Note: the PDK is modified. The flow below ran on IHP SG13G2 with a modified .lib file, in which the cells' delays, pin capacitances and power were randomly rescaled. The results are therefore not those of the original IHP SG13G2. The other PDK files (.lef, .gds, wire RC) are unchanged.

$ cat src/rtl/hazard_ctrl.sv
// Pipeline hazard sequencer: load-use stalls, branch flushes and MUL/DIV freeze with a watchdog.
// Optional macro HAZARD_PERF_EN adds the stall_cycles / flush_events performance counters.
module hazard_ctrl #(
    parameter int MD_MAX_CYCLES = 64
) (
    input  logic        clk,
    input  logic        rst_n,
    input  logic        MemRead_ex,
    input  logic [4:0]  rdAddr_ex,
    input  logic [4:0]  rs1Addr_id,
    input  logic [4:0]  rs2Addr_id,
    input  logic        rs1Used_id,
    input  logic        rs2Used_id,
    input  logic        BranchTaken_ex,
    input  logic        MulDiv_ex,
    input  logic        md_done,
    output logic        md_start,
    output logic        PC_IFWrite,
    output logic        IF_ID_Write,
    output logic        IF_ID_Flush,
    output logic        ID_EX_Write,
    output logic        ID_EX_Flush,
    output logic        EX_MEM_Bubble,
    output logic        md_timeout
`ifdef HAZARD_PERF_EN
    ,
    output logic [31:0] stall_cycles,
    output logic [31:0] flush_events
`endif
);

    localparam int               CNT_W    = $clog2(MD_MAX_CYCLES) + 1;
    localparam logic [CNT_W-1:0] CNT_LAST = CNT_W'(MD_MAX_CYCLES - 1);
    localparam logic [CNT_W-1:0] CNT_SAT  = {CNT_W{1'b1}};
    localparam logic [CNT_W-1:0] CNT_ONE  = CNT_W'(1);

    typedef enum logic [0:0] {
        ST_RUN     = 1'b0,
        ST_MD_BUSY = 1'b1
    } state_t;

    state_t           state_q, state_d;
    logic [CNT_W-1:0] md_cnt_q, md_cnt_d;
    logic             md_timeout_q, md_timeout_d;

    logic lu;
    logic branch;
    logic md_launch;
    logic busy_hold;
    logic hold;

    // State, watchdog counter and sticky timeout flag
    always_ff @(posedge clk or negedge rst_n) begin
        if (!rst_n) begin
            state_q      <= ST_RUN;
            md_cnt_q     <= '0;
            md_timeout_q <= 1'b0;
        end else begin
            state_q      <= state_d;
            md_cnt_q     <= md_cnt_d;
            md_timeout_q <= md_timeout_d;
        end
    end

    // Next-state logic for the MUL/DIV handshake
    always_comb begin
        state_d      = state_q;
        md_cnt_d     = md_cnt_q;
        md_timeout_d = md_timeout_q;
        md_launch    = 1'b0;
        busy_hold    = 1'b0;
        case (state_q)
            ST_RUN: begin
                // A branch in EX kills the MulDiv instruction, so no launch.
                if (MulDiv_ex && !BranchTaken_ex) begin
                    md_launch = 1'b1;
                    md_cnt_d  = '0;
                    state_d   = ST_MD_BUSY;
                end else begin
                    state_d   = ST_RUN;
                end
            end
            ST_MD_BUSY: begin
                if (md_done) begin
                    state_d = ST_RUN;
                end else if (md_cnt_q == CNT_LAST) begin
                    md_timeout_d = 1'b1;
                    state_d      = ST_RUN;
                end else begin
                    busy_hold = 1'b1;
                    if (md_cnt_q != CNT_SAT) begin
                        md_cnt_d = md_cnt_q + CNT_ONE;
                    end else begin
                        md_cnt_d = md_cnt_q;
                    end
                end
            end
            default: begin
                state_d = ST_RUN;
            end
        endcase
    end

    // Hazard classification and pipeline-register enables
    always_comb begin
        hold   = md_launch | busy_hold;
        branch = BranchTaken_ex;
        lu     = MemRead_ex && (rdAddr_ex != 5'd0) &&
                 ((rs1Used_id && (rdAddr_ex == rs1Addr_id)) ||
                  (rs2Used_id && (rdAddr_ex == rs2Addr_id)));

        md_start      = 1'b0;
        PC_IFWrite    = 1'b1;
        IF_ID_Write   = 1'b1;
        IF_ID_Flush   = 1'b0;
        ID_EX_Write   = 1'b1;
        ID_EX_Flush   = 1'b0;
        EX_MEM_Bubble = 1'b0;
        // Reset values are forced while rst_n is low, regardless of inputs.
        if (!rst_n) begin
            md_start = 1'b0;
        end else if (hold) begin
            md_start      = md_launch;
            PC_IFWrite    = 1'b0;
            IF_ID_Write   = 1'b0;
            ID_EX_Write   = 1'b0;
            EX_MEM_Bubble = 1'b1;
        end else if (branch) begin
            IF_ID_Flush = 1'b1;
            ID_EX_Flush = 1'b1;
        end else if (lu) begin
            PC_IFWrite  = 1'b0;
            IF_ID_Write = 1'b0;
            ID_EX_Flush = 1'b1;
        end else begin
            md_start = 1'b0;
        end
    end

    assign md_timeout = md_timeout_q;

`ifdef HAZARD_PERF_EN
    logic [31:0] stall_cycles_q, stall_cycles_d;
    logic [31:0] flush_events_q, flush_events_d;

    // Performance counter increments; a branch masks a coincident load-use
    always_comb begin
        stall_cycles_d = stall_cycles_q;
        flush_events_d = flush_events_q;
        if (hold || (lu && !branch)) begin
            stall_cycles_d = stall_cycles_q + 32'd1;
        end else begin
            stall_cycles_d = stall_cycles_q;
        end
        if (branch && !hold) begin
            flush_events_d = flush_events_q + 32'd1;
        end else begin
            flush_events_d = flush_events_q;
        end
    end

    // Performance counter registers
    always_ff @(posedge clk or negedge rst_n) begin
        if (!rst_n) begin
            stall_cycles_q <= 32'd0;
            flush_events_q <= 32'd0;
        end else begin
            stall_cycles_q <= stall_cycles_d;
            flush_events_q <= flush_events_d;
        end
    end

    assign stall_cycles = stall_cycles_q;
    assign flush_events = flush_events_q;
`endif

endmodule

$ cat config.mk
export PLATFORM = ihp-sg13g2
export DESIGN_NAME = hazard_ctrl
export DESIGN_NICKNAME = d
export VERILOG_FILES = /design/src/rtl/hazard_ctrl.sv
export SDC_FILE = /design/constraint.sdc
export NUM_CORES = 1
export LEC_CHECK = 0
export ABC_AREA = 0
export BUFFER_PORTS_ARGS = -buffer_cell sg13g2_buf_1
export CAP_MARGIN = 30
export CORE_AREA = 30 30 93 96
export DETAILED_ROUTE_END_ITERATION = 8
export DIE_AREA = 0 0 123 126
export LIB_FILES = /design/modified/sg13g2_stdcell_typ_1p20V_25C.lib
export SLEW_MARGIN = 20
export SYNTH_ARGS = -nofsm -noshare
export SYNTH_HDL_FRONTEND = slang
export SYNTH_SLANG_ARGS = --single-unit
$ cat constraint.sdc
create_clock -name clk -period 1.85 [get_ports clk]
set_clock_uncertainty 0.15 [all_clocks]
set_input_delay 0.555 -clock clk [delete_from_list [all_inputs] [get_ports clk]]
set_output_delay 0.555 -clock clk [all_outputs]
set_load 0.05 [all_outputs]
$ cat ihp-sg13g2_excerpts/config.mk
# From ihp-sg13g2/config.mk (excerpt)
# A value set with ?= is a default, which the design's own settings replace.
export DONT_USE_CELLS += \
sg13g2_lgcp_1 \
sg13g2_sighold \
sg13g2_slgcp_1 \
sg13g2_dfrbp_2
export IO_PLACER_V ?= Metal2
export IO_PLACER_H ?= Metal3
export CORE_MARGIN ?= 17.5
export PLACE_DENSITY ?= 0.65
export MIN_ROUTING_LAYER    ?= Metal2
export MAX_ROUTING_LAYER    ?= Metal5
$ cat ihp-sg13g2_excerpts/tech.lef
# From ihp-sg13g2/lef/sg13g2_tech.lef (excerpt)
LAYER Metal1
  TYPE ROUTING ;
  DIRECTION HORIZONTAL ;
  PITCH 0.42 ;
  WIDTH 0.16 ;
END Metal1
LAYER Metal2
  TYPE ROUTING ;
  DIRECTION VERTICAL ;
  PITCH 0.48 ;
  WIDTH 0.20 ;
END Metal2
LAYER Metal3
  TYPE ROUTING ;
  DIRECTION HORIZONTAL ;
  PITCH 0.42 ;
  WIDTH 0.20 ;
END Metal3
LAYER Metal4
  TYPE ROUTING ;
  DIRECTION VERTICAL ;
  PITCH 0.48 ;
  WIDTH 0.20 ;
END Metal4
LAYER Metal5
  TYPE ROUTING ;
  DIRECTION HORIZONTAL ;
  PITCH 0.42 ;
  WIDTH 0.20 ;
END Metal5
# From ihp-sg13g2/lef/sg13g2_stdcell.lef (excerpt)
SITE CoreSite
  CLASS CORE ;
  SIZE 0.48 BY 3.78 ;
END CoreSite
$ cat ihp-sg13g2_excerpts/setRC.tcl
# From ihp-sg13g2/setRC.tcl (excerpt)
# kohm/um and pF/um, for estimates until the routed wires are extracted.
set_layer_rc -layer Metal2 -resistance 2.53519E-03 -capacitance 1.69121E-04
set_layer_rc -layer Metal3 -resistance 1.54329E-03 -capacitance 1.82832E-04
set_layer_rc -layer Metal4 -resistance 6.31424E-04 -capacitance 1.66454E-04
set_layer_rc -layer Metal5 -resistance 6.84051E-04 -capacitance 8.57431E-05
set_wire_rc -signal -resistance 2.07259E-03 -capacitance 1.73072E-04
set_wire_rc -clock -resistance 2.48603E-03 -capacitance 1.44812E-04
$ cat ihp-sg13g2_excerpts/modified/cells.lib
/* modified .lib (not the original values) */
/* Excerpt of the modified library that the flow read. Cells: for some kinds of gate, the type with
   the most instances after synthesis of run 1. It also covers part of the worst setup path after
   synthesis of run 1. Some of that path's arcs have their delay table, with only the index points
   near the path's slews and loads. The other tables are samples, cut to their first index points.
   Other cells, attributes and tables are omitted. */
/* /design/modified/sg13g2_stdcell_typ_1p20V_25C.lib (modified) */
library (sg13g2_stdcell_typ_1p20V_25C) {
  delay_model : table_lookup;
  capacitive_load_unit (1,pf);
  leakage_power_unit : "1pW";
  time_unit : "1ns";
  voltage_unit : "1V";
  nom_voltage : 1.2;
  power_lut_template (POWER_7x7ds1) {
    variable_1 : input_transition_time;
    variable_2 : total_output_net_capacitance;
  }
  lu_table_template (TIMING_DELAY_7x7ds1) {
    variable_1 : input_net_transition;
    variable_2 : total_output_net_capacitance;
  }
  power_lut_template (passive_POWER_7x1ds1) {
    variable_1 : input_transition_time;
  }
  cell (sg13g2_a22oi_1) {
    area : 10.8486;
    cell_leakage_power : 101.371;
    pin (Y) {
      direction : "output";
      function : "!((A1*A2)+(B1*B2))";
      max_capacitance : 0.3;
      timing () {
        related_pin : "A1";
        timing_sense : negative_unate;
        timing_type : combinational;
        cell_rise (TIMING_DELAY_7x7ds1) {
          index_1 ("0.0186, 0.0966");
          index_2 ("0.001, 0.0234");
          values ( \
            "0.0470455, 0.161429", \
            "0.0713644, 0.190405" \
          );
        }
      }
    }
    pin (A1) {
      direction : "input";
      capacitance : 0.00214149;
      rise_capacitance : 0.00212559;
      fall_capacitance : 0.00215739;
    }
    pin (A2) {
      direction : "input";
      capacitance : 0.00213603;
      rise_capacitance : 0.00217147;
      fall_capacitance : 0.00210059;
    }
    pin (B1) {
      direction : "input";
      capacitance : 0.00209613;
      rise_capacitance : 0.00219078;
      fall_capacitance : 0.00200148;
    }
    pin (B2) {
      direction : "input";
      capacitance : 0.00208062;
      rise_capacitance : 0.00212437;
      fall_capacitance : 0.00203688;
    }
  }
  cell (sg13g2_and2_1) {
    area : 9.072;
    cell_leakage_power : 134.858;
    pin (X) {
      direction : "output";
      function : "(A*B)";
      max_capacitance : 0.3;
      timing () {
        related_pin : "A";
        timing_sense : positive_unate;
        timing_type : combinational;
        cell_rise (TIMING_DELAY_7x7ds1) {
          index_1 ("0.0186, 0.0966");
          index_2 ("0.001, 0.0234");
          values ( \
            "0.0411044, 0.0837508", \
            "0.0610621, 0.104312" \
          );
        }
      }
      internal_power () {
        related_pin : "B";
        rise_power (POWER_7x7ds1) {
          index_1 ("0.0186, 0.0966");
          index_2 ("0.001, 0.0234, 0.039");
          values ( \
            "0.0114426, 0.012032, 0.0120354", \
            "0.0110816, 0.0116092, 0.0117503" \
          );
        }
      }
    }
    pin (A) {
      direction : "input";
      capacitance : 0.00241543;
      rise_capacitance : 0.00241715;
      fall_capacitance : 0.0024137;
    }
    pin (B) {
      direction : "input";
      capacitance : 0.00240931;
      rise_capacitance : 0.00246002;
      fall_capacitance : 0.0023586;
    }
  }
  cell (sg13g2_buf_1) {
    area : 7.2576;
    cell_leakage_power : 65.087;
    pin (X) {
      direction : "output";
      function : "A";
      max_capacitance : 0.3;
      timing () {
        related_pin : "A";
        timing_sense : positive_unate;
        timing_type : combinational;
        cell_rise (TIMING_DELAY_7x7ds1) {
          index_1 ("0.3294, 0.6408");
          index_2 ("0.039, 0.0648");
          values ( \
            "0.157559, 0.20339", \
            "0.186955, 0.232728" \
          );
        }
      }
    }
    pin (A) {
      direction : "input";
      capacitance : 0.00178808;
      rise_capacitance : 0.00181126;
      fall_capacitance : 0.0017649;
    }
  }
  cell (sg13g2_dfrbpq_1) {
    area : 48.9888;
    cell_leakage_power : 520.726;
    pin (Q) {
      direction : "output";
      function : "IQ";
      max_capacitance : 0.3;
      timing () {
        related_pin : "CLK";
        timing_sense : non_unate;
        timing_type : rising_edge;
        cell_rise (TIMING_DELAY_7x7ds1) {
          index_1 ("0.0186, 0.0966");
          index_2 ("0.001, 0.0234");
          values ( \
            "0.129739, 0.183891", \
            "0.160923, 0.215553" \
          );
        }
      }
    }
    pin (CLK) {
      direction : "input";
      capacitance : 0.00274198;
      rise_capacitance : 0.00293966;
      fall_capacitance : 0.00251136;
      internal_power () {
        rise_power (passive_POWER_7x1ds1) {
          index_1 ("0.0186, 0.0966, 0.174");
          values ( \
            "0.0127038, 0.0122596, 0.0122899" \
          );
        }
      }
    }
    pin (D) {
      direction : "input";
      capacitance : 0.00140542;
      rise_capacitance : 0.00139543;
      fall_capacitance : 0.00141542;
    }
    pin (RESET_B) {
      direction : "input";
      capacitance : 0.00503579;
      rise_capacitance : 0.00504562;
      fall_capacitance : 0.0050276;
    }
    ff (IQ,IQN) {
      clear : "RESET_B'";
      clocked_on : "CLK";
      next_state : "D";
    }
  }
  cell (sg13g2_inv_1) {
    area : 5.4432;
    cell_leakage_power : 56.0728;
    pin (Y) {
      direction : "output";
      function : "!(A)";
      max_capacitance : 0.3;
      timing () {
        related_pin : "A";
        timing_sense : negative_unate;
        timing_type : combinational;
        cell_rise (TIMING_DELAY_7x7ds1) {
          index_1 ("0.0186, 0.0966");
          index_2 ("0.001, 0.0234");
          values ( \
            "0.010488, 0.0432974", \
            "0.020315, 0.0649633" \
          );
        }
      }
    }
    pin (A) {
      direction : "input";
      capacitance : 0.00255203;
      rise_capacitance : 0.00259809;
      fall_capacitance : 0.00250598;
    }
  }
  cell (sg13g2_mux2_2) {
    area : 19.9584;
    cell_leakage_power : 191.761;
    pin (X) {
      direction : "output";
      function : "(!S*A0)+(S*A1)";
      max_capacitance : 0.6;
      timing () {
        related_pin : "A0";
        timing_sense : positive_unate;
        timing_type : combinational;
        cell_rise (TIMING_DELAY_7x7ds1) {
          index_1 ("0.0186, 0.0966, 0.174");
          index_2 ("0.001, 0.0468, 0.078");
          values ( \
            "0.0603076, 0.112401, 0.142023", \
            "0.0855516, 0.137944, 0.167517", \
            "0.103891, 0.157384, 0.186947" \
          );
        }
      }
    }
    pin (A0) {
      direction : "input";
      capacitance : 0.00263348;
      rise_capacitance : 0.00267097;
      fall_capacitance : 0.00259597;
    }
    pin (A1) {
      direction : "input";
      capacitance : 0.00273151;
      rise_capacitance : 0.00276914;
      fall_capacitance : 0.00269388;
    }
    pin (S) {
      direction : "input";
      capacitance : 0.00479007;
      rise_capacitance : 0.00483417;
      fall_capacitance : 0.00474596;
    }
  }
  cell (sg13g2_nand2_1) {
    area : 7.2576;
    cell_leakage_power : 95.0574;
    pin (Y) {
      direction : "output";
      function : "!(A*B)";
      max_capacitance : 0.3;
      timing () {
        related_pin : "A";
        timing_sense : negative_unate;
        timing_type : combinational;
        cell_rise (TIMING_DELAY_7x7ds1) {
          index_1 ("0.0186, 0.0966");
          index_2 ("0.001, 0.0234, 0.039");
          values ( \
            "0.0181744, 0.0694882, 0.104077", \
            "0.0349645, 0.10361, 0.139433" \
          );
        }
      }
    }
    pin (A) {
      direction : "input";
      capacitance : 0.00222217;
      rise_capacitance : 0.00225428;
      fall_capacitance : 0.00219005;
    }
    pin (B) {
      direction : "input";
      capacitance : 0.00229315;
      rise_capacitance : 0.00238394;
      fall_capacitance : 0.00220235;
    }
  }
  cell (sg13g2_nor2_1) {
    area : 7.2576;
    cell_leakage_power : 97.0205;
    pin (Y) {
      direction : "output";
      function : "!(A+B)";
      max_capacitance : 0.3;
    }
    pin (A) {
      direction : "input";
      capacitance : 0.00215888;
      rise_capacitance : 0.00213865;
      fall_capacitance : 0.00217912;
    }
    pin (B) {
      direction : "input";
      capacitance : 0.00207253;
      rise_capacitance : 0.00212487;
      fall_capacitance : 0.00202019;
    }
  }
  cell (sg13g2_nor3_1) {
    area : 9.072;
    pin (Y) {
      direction : "output";
      function : "!(A+B+C)";
      max_capacitance : 0.3;
      timing () {
        related_pin : "C";
        timing_sense : negative_unate;
        timing_type : combinational;
        cell_fall (TIMING_DELAY_7x7ds1) {
          index_1 ("0.0186, 0.0966, 0.174");
          index_2 ("0.001, 0.0234");
          values ( \
            "0.0121707, 0.0373866", \
            "0.0241859, 0.0609159", \
            "0.0305033, 0.0784314" \
          );
        }
      }
    }
    pin (A) {
      direction : "input";
      capacitance : 0.0021378;
      rise_capacitance : 0.00210879;
      fall_capacitance : 0.00216679;
    }
    pin (B) {
      direction : "input";
      capacitance : 0.0021458;
      rise_capacitance : 0.00213898;
      fall_capacitance : 0.00215263;
    }
    pin (C) {
      direction : "input";
      capacitance : 0.00205812;
      rise_capacitance : 0.00211309;
      fall_capacitance : 0.00200315;
    }
  }
  cell (sg13g2_o21ai_1) {
    area : 9.072;
    cell_leakage_power : 75.984;
    pin (Y) {
      direction : "output";
      function : "!((A1+A2)*B1)";
      max_capacitance : 0.3;
      timing () {
        related_pin : "A2";
        timing_sense : negative_unate;
        timing_type : combinational;
        cell_rise (TIMING_DELAY_7x7ds1) {
          index_1 ("0.0186, 0.0966");
          index_2 ("0.001, 0.0234, 0.039, 0.0648, 0.108");
          values ( \
            "0.0421083, 0.155782, 0.23309, 0.360798, 0.574023", \
            "0.0632861, 0.181434, 0.258996, 0.386788, 0.600504" \
          );
        }
      }
    }
    pin (A1) {
      direction : "input";
      capacitance : 0.00310183;
      rise_capacitance : 0.00318705;
      fall_capacitance : 0.00301661;
    }
    pin (A2) {
      direction : "input";
      capacitance : 0.00307335;
      rise_capacitance : 0.00324534;
      fall_capacitance : 0.00290137;
    }
    pin (B1) {
      direction : "input";
      capacitance : 0.00295286;
      rise_capacitance : 0.00303565;
      fall_capacitance : 0.00287007;
    }
  }
  cell (sg13g2_or4_1) {
    area : 14.5152;
    cell_leakage_power : 111.698;
    pin (X) {
      direction : "output";
      function : "(A+B+C+D)";
      max_capacitance : 0.3;
      timing () {
        related_pin : "A";
        timing_sense : positive_unate;
        timing_type : combinational;
        cell_fall (TIMING_DELAY_7x7ds1) {
          index_1 ("0.0186, 0.0966, 0.174");
          index_2 ("0.001, 0.0234");
          values ( \
            "0.122975, 0.180373", \
            "0.140257, 0.197641", \
            "0.152723, 0.210521" \
          );
        }
      }
    }
    pin (A) {
      direction : "input";
      capacitance : 0.00194089;
      rise_capacitance : 0.00195076;
      fall_capacitance : 0.00193101;
    }
    pin (B) {
      direction : "input";
      capacitance : 0.00187286;
      rise_capacitance : 0.00189919;
      fall_capacitance : 0.00184654;
    }
    pin (C) {
      direction : "input";
      capacitance : 0.00184829;
      rise_capacitance : 0.00188653;
      fall_capacitance : 0.00181007;
    }
    pin (D) {
      direction : "input";
      capacitance : 0.00178672;
      rise_capacitance : 0.00186493;
      fall_capacitance : 0.00170851;
    }
  }
  cell (sg13g2_xor2_1) {
    area : 14.5152;
    cell_leakage_power : 175.576;
    pin (X) {
      direction : "output";
      function : "(A^B)";
      max_capacitance : 0.3;
      timing () {
        related_pin : "A";
        timing_sense : non_unate;
        timing_type : combinational;
        cell_rise (TIMING_DELAY_7x7ds1) {
          index_1 ("0.0186, 0.0966, 0.174");
          index_2 ("0.001, 0.0234, 0.039");
          values ( \
            "0.0317121, 0.10296, 0.151758", \
            "0.0471634, 0.120834, 0.169791", \
            "0.056619, 0.13588, 0.185246" \
          );
        }
      }
      internal_power () {
        related_pin : "B";
        rise_power (POWER_7x7ds1) {
          index_1 ("0.0186, 0.0966");
          index_2 ("0.001, 0.0234");
          values ( \
            "0.00883164, 0.00831126", \
            "0.00796554, 0.00789654" \
          );
        }
      }
    }
    pin (A) {
      direction : "input";
      capacitance : 0.00563036;
      rise_capacitance : 0.00569738;
      fall_capacitance : 0.00556334;
    }
    pin (B) {
      direction : "input";
      capacitance : 0.0050329;
      rise_capacitance : 0.00511243;
      fall_capacitance : 0.00495336;
    }
  }
}
# results with the modified .lib
# The excerpt's cells in the synthesized netlist of run 1
# synth_cells_by_type
cell_type	n	total_area_um2
and2_1	10	90.7
dfrbpq_1	9	440.9
xor2_1	8	116.1
a22oi_1	5	54.2
o21ai_1	5	45.4
nor2_1	5	36.3
nor3_1	4	36.3
nand2_1	4	29.0
inv_1	4	21.8
mux2_2	1	20.0
or4_1	1	14.5
buf_1	1	7.3
other types (11)	18	208.7
total	75	1121.1

# Slew, load and delay along the worst setup path after synthesis of run 1
# OpenSTA, ideal clock, no wires.
# synth_path_start
path_kind	in2out
input_arrival_ns	0.5550
# synth_path_arcs
cell_type	pins	edge_in_out	in_slew_ns	fanout	load_pF	cell_delay_ns	out_arrival_ns
or4_1	A to X	fall to fall	0.0000	1	0.0029	0.1237	0.6787
o21ai_1	A2 to Y	fall to rise	0.0276	2	0.0054	0.0668	0.7455
nor3_1	C to Y	rise to fall	0.0649	1	0.0029	0.0220	0.7675
o21ai_1	A2 to Y	fall to rise	0.0165	2	0.0518	0.2958	1.0633
buf_1	A to X	rise to rise	0.3832	1	0.0500	0.1822	1.2455
# synth_path_end
arrival_time_ns	1.2455
required_time_ns	1.1450
slack_ns	-0.1005

# results with the modified .lib
==> PnR_summary.wiki, run 1 <==
{| class="wikitable"
! Metric !! Value
|-
| Quantity of I/O buffers inserted on ports || 30
|-
| Dpl cell area || roughly 1300 µm²
|-
| Hold-fix buffers, CTS || 0
|-
| Sequence of cells on the critical path || buf_1, xor2_1, nor4_1, a22oi_1, o21ai_1, and2_1, buf_1
|-
| Leading post-synthesis cells by instance count || and2_1 (10), dfrbpq_1 (9), xor2_1 (8)
|-
| DIE WIDTH || between 100 and 150 µm
|-
| Total number of placement rows || 17
|-
| Top cells by area, synth || dfrbpq_1 (39%), xor2_1 (10%), and2_1 (8.1%)
|-
| Post-cts resize count || 0
|-
| Routed wire length per instance || roughly 27 µm
|-
| Sum of net half-perimeters after detailed placement || 2630 µm
|-
| Per-cell via count in the routed design || between 5 and 6
|-
| Critical path data required time || between 1 and 1.5 ns
|-
| Wire length reported by the detailed router || between 2000 and 3000 µm
|-
| Global route total overflow || 0
|-
| Final layout net count || between 100 and 150
|-
| Area overhead of the layout relative to synthesis || 23.8%
|-
| Worst Hold Class || reg2reg
|-
| Synthesized Nets || slightly below 100
|-
| Tap Count || 0
|-
| TritonCTS buffer count || 3
|-
| Hold Fails Final Rpt || 0
|-
| Crit path max fanout || 3
|-
| I/O pin count || 31
|-
| Logic depth of the worst register-to-register path || 5
|-
| Startpoint type of the worst setup path || input port
|-
| Overall global routing resource usage || under 10%
|-
| Critical path class || in2out
|-
| Design Area, Final || between 1000 and 1500 µm²
|-
| Family with the most delay on the worst path || buffers and inverters
|-
| Share of final-layout standard cells stronger than drive strength 1 || under 10%
|-
| Detail Route Antenna Nets || 0
|-
| Number of global-route vias before repair || approximately 640
|-
| Critical Path Most Common Cell || buf_1
|-
| Max-Slew Margin vs Limit || 94.0%
|-
| TritonCTS clock tree || built
|-
| Fill cell instance count of the final layout || between 200 and 300
|-
| Result of the run || finished clean
|-
| Vias || a little over 600
|-
| Average cell area after synthesis || about 15 µm²
|-
| Min-Delay Path Depth || 1
|-
| Number of setup buffers added after CTS || 0
|-
| Initial antenna violation count || 0
|-
| Final antenna diode count || 0
|-
| Fmax || around 0.56 GHz
|-
| Remaining routing DRC violations || 0
|-
| Cell type contributing the most total cell area after synthesis || dfrbpq_1
|-
| Area share of the largest cell type after synthesis || slightly below 40%
|-
| Unrepaired setup endpoints after global routing || false
|-
| VDD IR max || between 4 and 5 mV
|-
| Setup-violating endpoint count in the final report || 0
|-
| Maximum number of pins on one net before global-route repair || 9
|-
| Clock latency on the worst-skew pair || around 0.10 ns
|-
| Number of synthesized register bits || 9
|-
| Cell leakage power || roughly 140 nW
|-
| Count of yosys warnings during synthesis || 1
|-
| Time the final worst path needs with I/O delays and setup || 1.79 ns
|-
| Total number of H-tree levels || 1
|-
| First DRT Iteration DRCs || 39
|-
| Portion of the clock cycle consumed by the worst path in the final layout || between 90 and 100%
|-
| Sequential-to-total area share from yosys stat || a little under 40%
|-
| Clock input transition at the sequential cells of the worst setup and hold paths || 0.04 ns
|-
| Power density over cell area || between 400 and 500 nW/µm²
|-
| Crit path buffers/inverters || 2
|-
| Cell with the most instances after synthesis || and2_1
|-
| Std-Cell Core Area || around 4000 µm²
|-
| Chip height || approximately 130 µm
|-
| Endpoint arrival time on the critical path || 1.08 ns
|-
| Worst-Margin Slew || around 0.15 ns
|-
| Instance count on the critical path || 7
|-
| Clk sinks || 9
|-
| Routability congestion estimate from global placement || 0.617
|-
| Critical path capture point type || output port
|-
| Critical path's largest stage delay || roughly 0.13 ns
|-
| Die area || between 15000 and 20000 µm²
|-
| Prevailing post-synth register cell || dfrbpq_1
|-
| Total power draw || between 0.0005 and 0.0006 W
|-
| Initial Util || between 20% and 30%
|-
| Buffers from clock root to sink, at most || 2
|-
| Max-fanout violation count || 0
|-
| Synth cell types || 23
|-
| Max-cap check violation count || 0
|-
| Clock Root Buffer || buf_2
|-
| Max-slew violation total from the final report || 0
|-
| Synthesized netlist cell count || 75
|-
| Post-Syn Area || about 1100 µm²
|-
| Slowest stage cell on the critical path || buf_1
|-
| Wire length of the first global-routing pass || 4540 µm
|-
| Number of detailed-routing iterations run before antenna repair || 2
|}
stage by stage:
step	hold WS [ns]	instances	TNS (ns)	worst slack (ns)	utilization (%)
3_5_place_dp	0.0580	106	0	0.0479	33.6
4_1_cts	0.0682	110	0	0.0474	34.6
5_1_grt	0.0758	110	0	0.00823	34.6
3_3_place_gp	0.0577	106	0	0.0566	33.6
2_1_floorplan	0.0488	75	-0.0816	-0.0816	-
6_report	0.0666	110	0	0.0637	34.6
state kept, by name (all words and copies together), names as in the netlist:
| signal | flops |
|---|---|
| md_cnt_q | 7 |
| md_timeout | 1 |
| state_q | 1 |
where the power goes:
part	internal, W	switching [W]
clock network	0.0000718	0.0000435
logic	0.0000547	0.0000518
registers	0.000339	0.0000167
total	0.000466	0.000112
final timing paths:
path                                   start           to  slack, ns
worst max-delay path            rdAddr_ex[0]  ID_EX_Flush       0.06
worst min-delay path             md_cnt_q[6]  md_cnt_q[6]       0.07
worst max register to register   md_cnt_q[1]  md_cnt_q[2]       0.91
worst min register to register   md_cnt_q[6]  md_cnt_q[6]       0.07
max in group asynchronous              rst_n  md_cnt_q[3]       0.95
min in group asynchronous              rst_n  md_cnt_q[5]       0.48
metal layers:
metal | up-vias | global-route usage [%] | wire, µm
Metal5 | - | 0 | 0
Metal4 | 0 | 0 | 45
Metal3 | 10 | 5.09 | 1560
Metal2 | 263 | 6.12 | 1370
Metal1 | 337 | - | -
cell usage in the layout (no fill, tap or decap), types with 2 or more instances in the layout:
cell type / count
buf_1: 32
and2_1: 10
dfrbpq_1: 9
xor2_1: 8
nor2_1: 5
a22oi_1: 5
o21ai_1: 5
nand2_1: 4
inv_1: 4
nor3_1: 4
nor2b_1: 3
a21o_1: 3
buf_2: 3
nor4_1: 2
xnor2_1: 2
nand3_1: 2
layout make-up:
type	count	area, µm²	share of cell area [%]
Multi-Input combinational cell	61	651	46.9
Clock buffer	4	41.7	3.01
Timing Repair Buffer	32	232	16.7
Inverter	4	21.8	1.57
Sequential cell	9	441	31.8
logic make-up (layout without fill, tap and decap cells):
family                    Yosys count  count (layout)  share of synthesized area, %
DFF                                 9               9                          39.3
xor gates and xnor gates           10              10                          12.9
and+or+nand+nor                    34              34                          27.4
AOI/OAI and AO/OA                  15              15                          14.4
muxes                               2               2                          3.40
buffers and inverters               5              40                          2.59
Note: power is estimated with default switching activity, not from simulation.
==> run 2: changes to the inputs <==
- CELL_PAD_IN_SITES_DETAIL_PLACEMENT: not set -> 1
- CELL_PAD_IN_SITES_GLOBAL_PLACEMENT: not set -> 1
- PLACE_DENSITY_LB_ADDON: not set -> 0.1
- RECOVER_POWER: not set -> 100
# results with the modified .lib
==> PnR_summary.wiki, run 2 (synthesis gave the netlist of run 1 again) <==
{| class="wikitable"
! Metric !! Value
|-
| Worst r2r dst || md_cnt_q[2]
|-
| Number of detailed-routing iterations run before antenna repair || 3 (+1)
|-
| Critical path class || in2out
|-
| Global routing usage on Metal2 || 6.84% (+0.72 points)
|-
| Crit path max fanout || 3 (unchanged)
|-
| Routed length on Metal2 || 1620 µm (+18%)
|-
| GRT Metal3 Usage || 4.57% (-0.52 points)
|-
| TritonCTS clock tree || built
|-
| Total number of placement rows || 17 (unchanged)
|-
| Post-route worst setup slack || 0.0646 ns (+0.000930 ns)
|-
| Max-slew violation total from the final report || 0 (unchanged)
|-
| Post-Place Cells || 108 (+1.9%)
|-
| Power share of the combinational group || 18.9% (+0.5 points)
|-
| Per-cell via count in the routed design || 5.50 (-0.90%)
|-
| Commonest cells after routing, fill and taps aside || buf_1 (35), and2_1 (10), dfrbpq_1 (9)
|-
| Clock network power share || 19.7% (-0.3 points)
|-
| VDD IR max || 2.38 mV (-51%)
|-
| Total number of H-tree levels || 1 (unchanged)
|-
| Total power draw || 0.000581 W (+0.52%)
|-
| Startpoint type of the worst setup path || input port
|-
| Cell leakage power || 132 nW (-8.0%)
|-
| Hold-fix buffers, CTS || 0 (unchanged)
|-
| Result of the run || finished clean
|-
| Worst-Margin Slew || 0.150 ns (-0.000524 ns)
|-
| Logic depth of the worst register-to-register path || 5 (unchanged)
|-
| Most frequent standard cell in the layout excluding fill and tap cells || buf_1
|-
| Fmax || 0.560 GHz (about the same)
|-
| Clock Root Buffer || buf_2
|-
| Total negative slack for setup checks || 0 ns (unchanged)
|-
| Vias || 621 (+1.8%)
|-
| Clock input transition at the sequential cells of the worst setup and hold paths || 0.03 ns (about the same)
|-
| DIE WIDTH || 123 µm (unchanged)
|-
| Detail Route Antenna Nets || 0 (unchanged)
|-
| Chip height || 126 µm (unchanged)
|-
| Std-Cell Core Area || 4010 µm² (unchanged)
|-
| Area overhead of the layout relative to synthesis || 25.2%
|-
| Remaining routing DRC violations || 0 (unchanged)
|-
| Routed wire length per instance || 26.7 µm (-1.6%)
|-
| Power density over cell area || 414 nW/µm² (-0.65%)
|-
| Endpoint arrival time on the critical path || 1.08 ns (about the same)
|-
| Buffers from clock root to sink, at most || 2 (unchanged)
|-
| Time the final worst path needs with I/O delays and setup || 1.79 ns (-0.000930 ns)
|-
| Switching component of the power || 0.000113 W (+1.1%)
|-
| Clock latency on the worst-skew pair || 0.10 ns (about the same)
|-
| Number of global-route vias before repair || 726 (+13%)
|-
| Routability congestion estimate from global placement || 0.520 (-16%)
|-
| Global Route Metal4 Usage || 0% (unchanged)
|-
| Die area || 15500 µm² (unchanged)
|-
| Critical path data required time || 1.14 ns (about the same)
|-
| Hold Fails Final Rpt || 0 (unchanged)
|-
| Filler-free cell count of the finished design || 113 (+2.7%)
|-
| Final antenna diode count || 0 (unchanged)
|-
| Max-Slew Margin vs Limit || 94.0% (about the same)
|-
| Placement Setup Slack || 0.0492 ns (+0.00132 ns)
|-
| Design Area, Final || 1400 µm² (+1.2%)
|-
| Worst Hold Class || reg2reg
|-
| Metal4 wirelength from detailed routing || 0 µm (-100%)
|-
| Quantity of I/O buffers inserted on ports || 30 (unchanged)
|-
| Unrepaired setup endpoints after global routing || false
|-
| Overall global routing resource usage || 2.78% (+0.0064 points)
|-
| Wire length reported by the detailed router || 3010 µm (+1.1%)
|-
| Global route total overflow || 0 (unchanged)
|-
| Final layout net count || 137 (+2.2%)
|-
| Switching fraction of total power || 19.5% (+0.11 points)
|-
| Source of the worst register-to-register timing path || md_cnt_q[0]
|-
| Sum of net half-perimeters after detailed placement || 2600 µm (-1.0%)
|-
| Metal3 Wirelength || 1390 µm (-11%)
|-
| Maximum number of pins on one net before global-route repair || 9 (unchanged)
|-
| Reg-to-reg setup timing slack || 0.87 ns (-0.04 ns)
|-
| Max-cap check violation count || 0 (unchanged)
|-
| Most utilized layer in the global route result || Metal2
|-
| First DRT Iteration DRCs || 9 (-77%)
|-
| Largest register FFs || 7 (unchanged)
|-
| Min-Delay Path Depth || 1 (unchanged)
|-
| Cell Int Power || 0.000468 W (+0.39%)
|-
| Hold Crit Start || md_cnt_q[6]
|-
| Dpl cell area || 1360 µm² (+1.1%)
|-
| Setup-violating endpoint count in the final report || 0 (unchanged)
|-
| Hold Path Sink || md_cnt_q[6]
|-
| TritonCTS buffer count || 3 (unchanged)
|-
| Critical path capture point type || output port
|-
| Initial antenna violation count || 0 (unchanged)
|-
| I/O pin count || 31 (unchanged)
|-
| Share of final-layout standard cells stronger than drive strength 1 || 4.42% (-1.0 points)
|-
| Initial Util || 28.0% (unchanged)
|-
| Clk sinks || 9 (unchanged)
|-
| Portion of the clock cycle consumed by the worst path in the final layout || 96.5% (about the same)
|-
| Power share of the sequential group || 61.4% (-0.2 points)
|-
| Tap Count || 0 (unchanged)
|-
| Register with the highest flop count || md_cnt_q
|-
| Wire length of the first global-routing pass || 4760 µm (+4.9%)
|-
| Max-fanout violation count || 0 (unchanged)
|}
## run 2: worst max path at each step
stage / start / end / slack, ns / cells after the start
final: rdAddr_ex[2] / ID_EX_Flush / 0.06 / 7
after global routing: rdAddr_ex[4] / ID_EX_Flush / 0.004 / 7
after CTS: BranchTaken_ex / EX_MEM_Bubble / 0.05 / 6
after detailed placement: BranchTaken_ex / EX_MEM_Bubble / 0.05 / 6
after global placement: rdAddr_ex[2] / ID_EX_Flush / 0.06 / 7
after floorplan: rdAddr_ex[2] / PC_IFWrite / -0.08 / 5
## run 2: worst max-delay path, cell delays in order
cell,delay (ns)
buf_1,0.05
xor2_1,0.06
nor4_1,0.08
a22oi_1,0.08
o21ai_1,0.07
and2_1,0.05
buf_1,0.13
## run 2: power by group through the flow
stage	clock network [W]	logic (W)	registers (W)
after floorplan	0	0.0000722	0.000354
after global placement	0	0.000109	0.000361
after detailed placement	0	0.000109	0.000361
after CTS	0.000118	0.000110	0.000358
after global routing	0.000124	0.000122	0.000360
final	0.000114	0.000110	0.000357
## run 2: area by class of cell
cell class	instances	area [µm²]
timing repair buffer	35	254
inverter	4	21.8
sequential	9	441
fill	323	2610
clock buffer	4	41.7
multi-input combinational	61	646
## run 2: layer usage
metal   part of all wire, %  up-vias
Metal3                   46        0
Metal4                    0        0
Metal2                   54      277
Metal1                    -      344
Metal5                    0        -
## run 2: per-stage QoR
stage | hold slack, ns | utilization [%]
after floorplan | 0.0488 | -
after global placement | 0.0610 | 33.9
after detailed placement | 0.0618 | 33.9
after CTS | 0.0722 | 35.0
after global routing | 0.0783 | 35.0
final | 0.0660 | 35.0
## run 2: what timing repair did
item / in CTS / in global routing
setup buffers: 0 / 1
endpoints found under the setup margin: 0 / 5
gates resized for setup: 0 / 0
